[src/rtl/bcd_pkg.sv]
// Shared definitions for the packed-BCD subtractor: FSM state encoding,
// decimal digit limits and a helper that flags a nibble as a legal BCD digit.
// Latency: n/a (types and constants only). Backpressure: n/a.
package bcd_pkg;

  typedef enum logic [1:0] {
    IDLE = 2'd0,
    LO   = 2'd1,
    HI   = 2'd2,
    DONE = 2'd3
  } state_t;

  localparam logic [3:0] BCD_MAX   = 4'd9;
  localparam logic [4:0] BCD_RADIX = 5'd10;

  function automatic logic digit_valid(input logic [3:0] n);
    return (n <= BCD_MAX);
  endfunction

endpackage

[src/rtl/bcd_digit_sub.sv]
// One decimal digit of subtraction: d = x - y - b_in, folded back into 0..9.
// Latency: purely combinational. Backpressure: none.
// Ports: x, y (BCD digits), b_in (borrow in) -> d (BCD digit), b_out (borrow out).
module bcd_digit_sub
  import bcd_pkg::*;
(
  input  logic [3:0] x,
  input  logic [3:0] y,
  input  logic       b_in,
  output logic [3:0] d,
  output logic       b_out
);

  // Five bits so that a negative raw difference shows up in bit 4.
  logic [4:0] w_raw;

  assign w_raw = {1'b0, x} - {1'b0, y} - {4'd0, b_in};
  assign b_out = w_raw[4];
  // A negative digit is lifted by the radix; modulo 16 lands it in 0..9.
  assign d     = b_out ? (w_raw[3:0] + BCD_RADIX[3:0]) : w_raw[3:0];

endmodule

[src/rtl/bcd_sub8_seq.sv]
// Two-digit packed-BCD subtractor computing A - B - borrow_in, one digit per cycle.
// Latency: done 2 edges after an accepted start (1 edge for out-of-range operands).
// Backpressure: start is only sampled in IDLE; starts while busy/done are dropped.
// Ports: clk, reset (async, active-high); start, A, B, borrow_in in;
//        busy, done, DIFF, borrow_out, out_of_range out (results held until next completion).
module bcd_sub8_seq
  import bcd_pkg::*;
(
  input  logic       clk,
  input  logic       reset,
  input  logic       start,
  input  logic [7:0] A,
  input  logic [7:0] B,
  input  logic       borrow_in,
  output logic       busy,
  output logic       done,
  output logic [7:0] DIFF,
  output logic       borrow_out,
  output logic       out_of_range
);

  state_t     r_state;
  state_t     w_next;
  logic [7:0] r_a;
  logic [7:0] r_b;
  logic       r_bin;
  logic       r_inval;
  logic [3:0] r_lo;    // low digit parked here until the whole result is ready
  logic       r_brw;   // borrow carried from the low digit into the high digit
  logic [7:0] r_diff;
  logic       r_borrow_out;
  logic       r_oor;

  logic       w_inval;
  logic       w_busy;
  logic       w_done;
  logic [3:0] w_x;
  logic [3:0] w_y;
  logic       w_bi;
  logic [3:0] w_d;
  logic       w_bout;

  assign w_inval = !(digit_valid(A[3:0]) && digit_valid(A[7:4]) &&
                     digit_valid(B[3:0]) && digit_valid(B[7:4]));

  // Single digit slice shared between LO and HI; the state picks the nibbles.
  assign w_x  = (r_state == HI) ? r_a[7:4] : r_a[3:0];
  assign w_y  = (r_state == HI) ? r_b[7:4] : r_b[3:0];
  assign w_bi = (r_state == HI) ? r_brw    : r_bin;

  bcd_digit_sub u_digit (
    .x     (w_x),
    .y     (w_y),
    .b_in  (w_bi),
    .d     (w_d),
    .b_out (w_bout)
  );

  always_comb begin
    w_next = r_state;
    w_busy = 1'b0;
    w_done = 1'b0;
    case (r_state)
      IDLE: if (start) w_next = LO;
      LO: begin
        w_busy = 1'b1;
        w_next = r_inval ? DONE : HI;
      end
      HI: begin
        w_busy = 1'b1;
        w_next = DONE;
      end
      DONE: begin
        w_done = 1'b1;
        w_next = IDLE;
      end
      default: w_next = IDLE;
    endcase
  end

  always_ff @(posedge clk or posedge reset) begin
    if (reset) begin
      r_state      <= IDLE;
      r_a          <= 8'h00;
      r_b          <= 8'h00;
      r_bin        <= 1'b0;
      r_inval      <= 1'b0;
      r_lo         <= 4'h0;
      r_brw        <= 1'b0;
      r_diff       <= 8'h00;
      r_borrow_out <= 1'b0;
      r_oor        <= 1'b0;
    end else begin
      r_state <= w_next;
      case (r_state)
        IDLE: begin
          if (start) begin
            r_a     <= A;
            r_b     <= B;
            r_bin   <= borrow_in;
            r_inval <= w_inval;
          end
        end
        LO: begin
          if (r_inval) begin
            r_diff       <= 8'h00;
            r_borrow_out <= 1'b0;
            r_oor        <= 1'b1;
          end else begin
            r_lo  <= w_d;
            r_brw <= w_bout;
          end
        end
        HI: begin
          r_diff       <= {w_d, r_lo};
          r_borrow_out <= w_bout;
          r_oor        <= 1'b0;
        end
        default: ;
      endcase
    end
  end

  assign busy         = w_busy;
  assign done         = w_done;
  assign DIFF         = r_diff;
  assign borrow_out   = r_borrow_out;
  assign out_of_range = r_oor;

endmodule

[config.mk]
export PLATFORM = ihp-sg13g2
export DESIGN_NAME = bcd_sub8_seq
export DESIGN_NICKNAME = d
export VERILOG_FILES = /design/src/rtl/bcd_pkg.sv /design/src/rtl/bcd_digit_sub.sv /design/src/rtl/bcd_sub8_seq.sv
export SDC_FILE = /design/constraint.sdc
export NUM_CORES = 1
export LEC_CHECK = 0
export BUFFER_PORTS_ARGS = -buffer_cell sg13g2_buf_4
export CORE_MARGIN = 20
export CORE_UTILIZATION = 25
export CTS_CLUSTER_SIZE = 5
export DETAILED_ROUTE_END_ITERATION = 10
export PLACE_DENSITY = 0.51
export SYNTH_ARGS = -nofsm -noshare
export SYNTH_HDL_FRONTEND = slang
export SYNTH_SLANG_ARGS = --single-unit
[constraint.sdc]
create_clock -name clk -period 3.3 [get_ports clk]
set_input_delay 0.165 -clock clk [delete_from_list [all_inputs] [get_ports clk]]
set_output_delay 0.165 -clock clk [all_outputs]
set_load 0.01 [all_outputs]
* Yosys cells after proc, flatten, opt, wreduce, memory -nomap -nowiden
Cells that the tools add are included.
** Word-level totals
- Register bits after elaboration :: 35
- Input port bits :: 20
- Output and inout bits :: 12
- Logic and storage cells :: 48
** Operators by class
- Add/sub/neg operators :: 3
- Order comparisons :: 4
- Equality and inequality tests :: 5
- Bitwise gates (word level) :: 1
- Reduce and logical (&&, ||, !) cells :: 10
- Mux-type cells :: 15
** Operators with widths (count)
- $le A4 B4 Y1 const B :: 4
- $pmux W8 S2 :: 1
- $mux W4 :: 3
- $mux W8 :: 1
- $pmux W2 S4 :: 1
- $mux W1 :: 6
- $reduce_and A2 Y1 :: 3
- $sub A4 B4 Y5 :: 1
- $sub A5 B1 Y5 :: 1
- $add A4 B4 Y4 const B :: 1
- $eq A2 B2 Y1 const B :: 2
- $ne A2 B2 Y1 const B :: 2
- $pmux W1 S2 :: 2
- $logic_and A1 B1 Y1 :: 3
- $eq A2 B1 Y1 const B :: 1
- $logic_not A2 Y1 :: 1
- $mux W2 :: 1
- $reduce_bool A2 Y1 :: 1
- $reduce_or A2 Y1 :: 1
- $logic_not A1 Y1 :: 1
- $not A1 Y1 :: 1

* Logic depth before layout (Yosys ltp)
Gate-level depths: netlist of run 1.
- Depth in word-level cells :: 7
- Depth in mapped cells :: 9
- Depth with buffers taken out :: 7

* By module
Synthesis of run 1 repeated with hierarchy kept, for this count alone.
** Second synthesis, totals
- Cell total of the unflattened synthesis :: 174
- Area total of the unflattened synthesis :: 3423.8 um^2
** By module, submodules not included
- bcd_sub8_seq :: cells each 127, times used 1, area an instance 2910.3 um^2, seq. area each 1714.6 um^2
- bcd_digit_sub :: cells each 47, times used 1, area an instance 513.5 um^2, seq. area each 0.0 um^2

* Worst setup path after synthesis of run 1
OpenSTA, ideal clock, no wires.
- Path kind :: register to register
- Start :: register r_state[0]
- End :: register r_lo[3]
- Path buffers :: 1
- Library setup time :: 123 ps
- Clock period less this slack :: 1303 ps
- Data arrival time :: 1180 ps
- Path slack :: 1997 ps
- Cell stages (with the launch flop) :: 9
- Data required time :: 3177 ps
- Path through :: dfrbpq_1 > nand2b_1 > buf_4 > mux2_1 > nor3_2 > mux2_1 > mux2_1 > nand3_1 > nand3_1
** Between the ends
- Word-level cells in the longest chain between the ends :: 6
- Elaborated cells on any way between the ends :: 10
- Classes of those cells :: 3 x add/sub; 2 x eq/ne; 4 x mux; 1 x reduce/logical
** RTL lines
- start: declaration :: line bcd_sub8_seq.sv:22 : state_t r_state;
- start signal: assignment :: line bcd_sub8_seq.sv:94 : r_state <= w_next;
- $eq A2 B2 Y1 :: line bcd_sub8_seq.sv:47, bcd_sub8_seq.sv:48, bcd_sub8_seq.sv:49
- $mux W4, on equally long branches :: line bcd_sub8_seq.sv:47, bcd_sub8_seq.sv:48
- $sub A4 B4 Y5 :: line bcd_digit_sub.sv:17 : assign w_raw = {1'b0, x} - {1'b0, y} - {4'd0, b_in};
- $sub A5 B1 Y5 :: line bcd_digit_sub.sv:17
- $add A4 B4 Y4 :: line bcd_digit_sub.sv:20 : assign d = b_out ? (w_raw[3:0] + BCD_RADIX[3:0]) : w_raw[3:0];
- $mux W4 :: line bcd_digit_sub.sv:20
- end signal: assignment :: line bcd_sub8_seq.sv:110 : r_lo <= w_d;
- end: declaration :: line bcd_sub8_seq.sv:28 : logic [3:0] r_lo;
Several ways; a longest one is shown, not always the timed one.
A chain may end at the register's enable or synchronous reset.

* Worst setup path after layout of run 1
Ends and elaborated chain as after synthesis.

==> flow_summary_export.csv, run 1 <==
group,metric,value,unit
logic_synthesis,synth_ff_type,"dfrbpq_1",
timing,max_freq,0.5990,GHz
global_route,grt_pass1_wl,8798,um
floorplanning,tapCellCount,0,
clock_tree,cts_htree_levels,3,
drt,drc,0,
drt,vias,1263,
setup_path,path_common_cell,"mux2_1",
clock_tree,cts_sinks,35,
clock_tree,cts_buffer_depth,2,
logic_synthesis,ys_seq_elements,35,
finish,drive_gt1_frac,0.2113,
drt,drt_iter0_markers,31,
setup_path,critPathMaxFanout,8,
logic_synthesis,synth_nets,183,
placed_design,dp_slack,1.624,ns
placed_design,io_buffers,31,
timing,rsz0062_at_grt,"false",
global_route,grt_pass1_vias,1408,
floorplanning,dieArea,23630,sq um
logic_synthesis,syn_avg_cell_area,19.84,sq um
finish,syn_to_final_growth,19.14,%
setup_path,max_stage_delay,0.24,ns
timing,fin_skew,0.005364,ns
floorplanning,die_h,153.7,um
floorplanning,io-pin-count,32,
logic_synthesis,ys_types,27,
floorplanning,core_area,12420,sq um
run,maxCapViolCount,0,
drt,wire_per_inst,26.62,um
placed_design,gp_congestion,0.5141,
placed_design,dpl-instance-area,3694,sq um
logic_synthesis,synth_common_cells,"dfrbpq_1 (35), mux2_1 (29), nor2_1 (11), o21ai_1 (11)",
setup_path,path_depth,8,
setup_path,reg2reg_depth,8,
timing,drv_fanout,0,
drt,wl_metal2,2549,um
setup_path,crit_family,"multiplexers",
logic_synthesis,yosys_warnings,1,
finish,final_area,3852,sq um
logic_synthesis,synth.most_common_cell,"dfrbpq_1",
timing,fin_ws,1.631,ns
drt,drt-pass1-iter-count,2,
timing,maxSlewViolCount,0,
setup_path,cp.required,3.41,ns
clock_tree,clock_latency,0.23,ns
timing,fin_crit,1.669,ns
floorplanning,start_util,0.2604,
clock_tree,path_clk_slew,0.04,ns
setup_path,worstSetupPathType,"reg2reg",
clock_tree,cts_tree,"built",
logic_synthesis,synthesis.area,3233,sq um
placed_design,dp_hpwl,4519,um
drt,wirelength,5671,um
placed_design,dp.cells,199,
clock_tree,cts_setup_buffers,0,
timing,relSlewSlack,0.8681,
timing,finalCritPeriodShare,0.5059,
floorplanning,rows,29,
logic_synthesis,seq_area_frac_synth,0.5303,
logic_synthesis,synth_top_area_cell,"dfrbpq_1",
timing,hold_viol_final,0,
global_route,grt_antenna_before_repair,0,
clock_tree,postCtsResizedCells,0,
global_route,grtUsageTotal,0.03516,
global_route,grt_overflow,0,
logic_synthesis,synth.top_cells.by_area,"dfrbpq_1 (53%), mux2_1 (16%), xor2_1 (4.5%), o21ai_1 (3.1%), nor2_1 (2.5%)",
clock_tree,cts_made_buffers,9,
logic_synthesis,synth_top_area_frac,0.5303,
logic_synthesis,syn_inst,163,
drt,route.detailed.vias_per_inst,5.930,
setup_path,crit_buf_inv,1,
floorplanning,die_w,153.7,um
setup_path,crit_arrival,1.78,ns
timing,setup_violations,0,
finish,antenna_cells,0,
finish,fin_nets,230,
clock_tree,cts_hold_buf,0,
setup_path,setup.worst_path.end_class,"flop",
setup_path,crit_slowest_cell,"dfrbpq_1",
drt,wl_metal4,28,um
hold_path,min_delay_path_depth,2,
drt,wl_metal3,3093,um
timing,tightest_slew,0.3308,ns
drt,ant_nets,0,
timing,tns,0,ns
setup_path,crit_chain,"nand2b_1 -> buf_1 -> mux2_1 -> nor3_2 -> mux2_1 -> mux2_1 -> nand3_1 -> nand3_1",
clock_tree,cts_root_buf,"buf_4",
hold_path,hold_path.class,"in2reg",
setup_path,cp-start-kind,"flop",
finish,layout.cells.non_filler,213,
global_route,grt_max_degree,9,
outcome,status,"finished clean",
-- layer usage --
layer   part of all wire  global-route usage  vias to the layer above
Metal1                 -                   -                      687
Metal2              0.45             0.06873                      570
Metal3              0.55             0.07105                        6
Metal4            0.0049                   0                        0
Metal5                 0                   0                        -
-- worst paths after layout --
kind	from	end	slack (ns)
setup / recovery	r_state[0]	r_lo[3]	1.63
hold / removal	B[4]	r_b[4]	0.13
setup reg to reg	r_state[0]	r_lo[3]	1.63
hold reg to reg	DIFF[4]	DIFF[4]	0.29
max in group asynchronous	reset	r_state[0]	2.55
min in group asynchronous	reset	r_bin	0.22
-- final cells by class --
class / instances / area, sq um
clock buffers: 9 / 130.6
clock inverters: 5 / 27.22
fillers: 820 / 8566
inverters: 9 / 48.99
multi-input cells: 114 / 1408
flip-flops and latches: 35 / 1715
repair buffers: 41 / 522.5
-- state kept, by name, indices dropped and copies added, names as in the netlist --
signal        cells
DIFF              8
borrow_out        1
out_of_range      1
r_a               8
r_b               8
r_bin             1
r_brw             1
r_inval           1
r_lo              4
r_state           2
-- cell families after synthesis --
| family | synth area share |
|---|---|
| flops | 0.5303 |
| mux | 0.1689 |
| buf+inv | 0.03423 |
| simple gates | 0.1330 |
| xor+xnor | 0.06286 |
| compound gates | 0.07064 |
-- cell usage in the layout, fill, tap and decap left out, drive strengths merged --
cell type	netlist	final
a21o	1	1
a21oi	5	5
a22oi	6	6
and2	2	2
and3	2	2
buf	5	50
dfrbpq	35	35
inv	9	14
mux2	30	30
nand2	11	11
nand2b	4	4
nand3	4	4
nand3b	2	2
nand4	3	3
nor2	11	11
nor2b	6	6
nor3	1	1
nor4	1	1
o21ai	11	11
xnor2	4	4
xor2	10	10
-- stage by stage --
| stage | hold slack, ns | utilization |
|---|---|---|
| floorplan | 0.2824 | - |
| global placement | 0.2912 | 0.2975 |
| detailed placement | 0.2808 | 0.2975 |
| CTS | 0.1140 | 0.3102 |
| global route | 0.1016 | 0.3102 |
| finish | 0.1266 | 0.3102 |
Power of run 1 is left out: the tool's default activity adds up to more than one toggle a clock period on the data nets, which glitch-free logic cannot reach.
==> run 2: changes to the inputs <==
--- a/config.mk
+++ b/config.mk
@@ -5,6 +5,7 @@
 export SDC_FILE = /design/constraint.sdc
 export NUM_CORES = 1
 export LEC_CHECK = 0
+export ABC_AREA = 1
 export BUFFER_PORTS_ARGS = -buffer_cell sg13g2_buf_4
 export CORE_MARGIN = 20
 export CORE_UTILIZATION = 25
==> constraint.sdc (replaced) <==
create_clock -name clk -period 1.65 [get_ports clk]
set_input_delay 0.0825 -clock clk [delete_from_list [all_inputs] [get_ports clk]]
set_output_delay 0.0825 -clock clk [all_outputs]
set_load 0.01 [all_outputs]
==> flow_summary_export.csv, run 2 <==
group,metric,value,unit
logic_synthesis,synth.most_common_cell,"nand2_1",
floorplanning,die_h,151.7,um
drt,wl_metal3,2870,um
clock_tree,cts_root_buf,"buf_4",
global_route,grtUsageTotal,0.03430,
placed_design,dp_hpwl,4259,um
logic_synthesis,synth_nets,218,
global_route,grt_max_degree,9,
timing,relSlewSlack,0.8618,
drt,wl_metal2,2469,um
logic_synthesis,synth_ff_type,"dfrbpq_1",
clock_tree,cts_tree,"built",
clock_tree,cts_made_buffers,9,
floorplanning,tapCellCount,0,
finish,syn_to_final_growth,22.18,%
logic_synthesis,synth-xor-area-share,0.03725,
setup_path,worstSetupPathType,"reg2reg",
timing,drv_fanout,0,
logic_synthesis,ys_seq_elements,35,
setup_path,critPathMaxFanout,8,
clock_tree,cts_htree_levels,3,
floorplanning,io-pin-count,32,
setup_path,crit_chain,"nand2_2 -> buf_2 -> o21ai_1 -> xor2_1 -> xnor2_1 -> nand2_1 -> nand2_1 -> nand2_2 -> xnor2_1 -> o21ai_1",
timing,maxSlewViolCount,0,
drt,top_layer,"Metal4",
drt,wirelength,5375,um
clock_tree,path_clk_slew,0.04,ns
logic_synthesis,syn_avg_cell_area,15.74,sq um
timing,setup_violations,0,
floorplanning,dieArea,23000,sq um
setup_path,cp.required,1.75,ns
global_route,grt_antenna_before_repair,0,
setup_path,crit_arrival,1.61,ns
logic_synthesis,yosys_warnings,1,
logic_synthesis,synthesis.area,3117,sq um
logic_synthesis,synth.top_cells.by_area,"dfrbpq_1 (55%), nand2_1 (10%), o21ai_1 (6.1%), inv_1 (5.2%), mux2_1 (4.1%)",
placed_design,gp_congestion,0.5044,
drt,route.detailed.vias_per_inst,5.241,
setup_path,crit_family,"XOR/XNOR gates",
global_route,grt_pass1_vias,1447,
drt,wl_metal4,35,um
hold_path,hold_path.class,"in2reg",
floorplanning,start_util,0.2645,
floorplanning,rows,28,
placed_design,dpl-instance-area,3625,sq um
drt,drc,0,
finish,final_common_cell,"nand2_1",
finish,nFillCells,828,
floorplanning,core_area,11790,sq um
finish,final_cell_mix,"nand2_1 (45), buf_4 (40), inv_1 (35), dfrbpq_1 (34), o21ai_1 (21)",
drt,wire_per_inst,20.91,um
drt,vias,1347,
drt,ant_nets,0,
outcome,status,"finished clean",
drt,drt-pass1-iter-count,4,
logic_synthesis,synth_comb_area_leader,"simple AND/OR/NAND/NOR gates",
setup_path,crit_buf_inv,1,
timing,hold_viol_final,0,
timing,finalCritPeriodShare,0.9138,
logic_synthesis,muxShareOfSynthArea,0.04075,
clock_tree,cts_buffer_depth,2,
finish,drive_gt1_frac,0.1790,
logic_synthesis,syn_inst,198,
logic_synthesis,seq_area_frac_synth,0.5501,
setup_path,max_stage_delay,0.23,ns
logic_synthesis,ys_types,19,
setup_path,cp-start-kind,"flop",
placed_design,io_buffers,31,
timing,rsz0062_at_grt,"false",
logic_synthesis,synth_compound_area_frac,0.1082,
drt,drt_iter0_markers,55,
timing,tns,0,ns
logic_synthesis,synth_common_cells,"nand2_1 (45), dfrbpq_1 (35), inv_1 (30)",
finish,final_area,3808,sq um
timing,fin_skew,0.004372,ns
setup_path,crit_slowest_cell,"dfrbpq_1",
logic_synthesis,synth-simple-area-share,0.1886,
clock_tree,clock_latency,0.23,ns
timing,holdWs,0.03052,ns
floorplanning,die_w,151.7,um
clock_tree,cts_sinks,35,
finish,antenna_cells,0,
logic_synthesis,synth_top_area_frac,0.5501,
timing,tightest_slew,0.3465,ns
global_route,grt_overflow,0,
timing,fin_crit,1.508,ns
run,maxCapViolCount,0,
global_route,grt_pass1_wl,8611,um
finish,fin_nets,274,
logic_synthesis,synth_top_area_cell,"dfrbpq_1",
timing,max_freq,0.6632,GHz
setup_path,setup.worst_path.end_class,"flop",
==> run 2: cell types whose count changed in the layout (fill, tap and decap cells not counted), moves of 4 or more <==
cell and change:
nor2b_1 -6, a21oi_1 +7, a22oi_1 -4, buf_1 +7, o21ai_1 +10, inv_1 +21, nand3_1 +4, mux2_1 -22
xor2_1 -7, nand2_1 +35
==> run 2: cell type report <==
class	instances	area, sq um	share of cell area
Clock buffer	9	130.6	0.03430
Multi-Input combinational cell	127	1168	0.3068
Sequential cell	35	1716	0.4507
Timing Repair Buffer	50	591.5	0.1553
Clock inverter	5	27.22	0.007146
Inverter	31	174.2	0.04574
==> run 2: worst paths after layout <==
path / start / endpoint / slack, ns / depth (start not counted)
min: A[4] / r_a[4] / 0.03 / 3
max reg2reg: r_state[1] / DIFF[5] / 0.14 / 10
max: r_state[1] / DIFF[5] / 0.14 / 10
max in group asynchronous: reset / r_b[3] / 1.03 / 4
min reg2reg: DIFF[0] / DIFF[0] / 0.29 / 2
min in group asynchronous: reset / DIFF[4] / 0.18 / 2
==> run 2: worst min-delay path: stages <==
cell and delay (ns):
buf_4 0.06, nor2_1 0.05, a21oi_1 0.03
==> run 2: metrics by stage <==
step           worst slack, ns  std cells  utilization
3_3_place_gp            0.1451        240       0.3076
4_1_cts                0.05047        254       0.3210
3_5_place_dp           0.06433        240       0.3076
5_1_grt               0.001460        257       0.3231
2_1_floorplan           0.3036        198            -
6_report                0.1422        257       0.3231
==> run 2: layer usage <==
metal / track usage / up-vias
Metal4: 0 / 0
Metal3: 0.06754 / 8
Metal2: 0.06929 / 569
Metal5: 0 / -
Metal1: - / 770
==> run 2: logic make-up after synthesis <==
logic type / after synthesis
AOI/OAI and AO/OA: 36
xor gates and xnor gates: 8
muxes: 7
DFF: 35
buffers and inverters: 36
and+or+nand+nor: 76
==> run 2: repair_timing <==
action                                  4_1_cts  5_1_grt
endpoints found under the setup margin        0        6
setup buffers                                 0        3
hold buffers                                  0        0
resized for setup                             0        2
Power of run 2 is left out for the same reason.
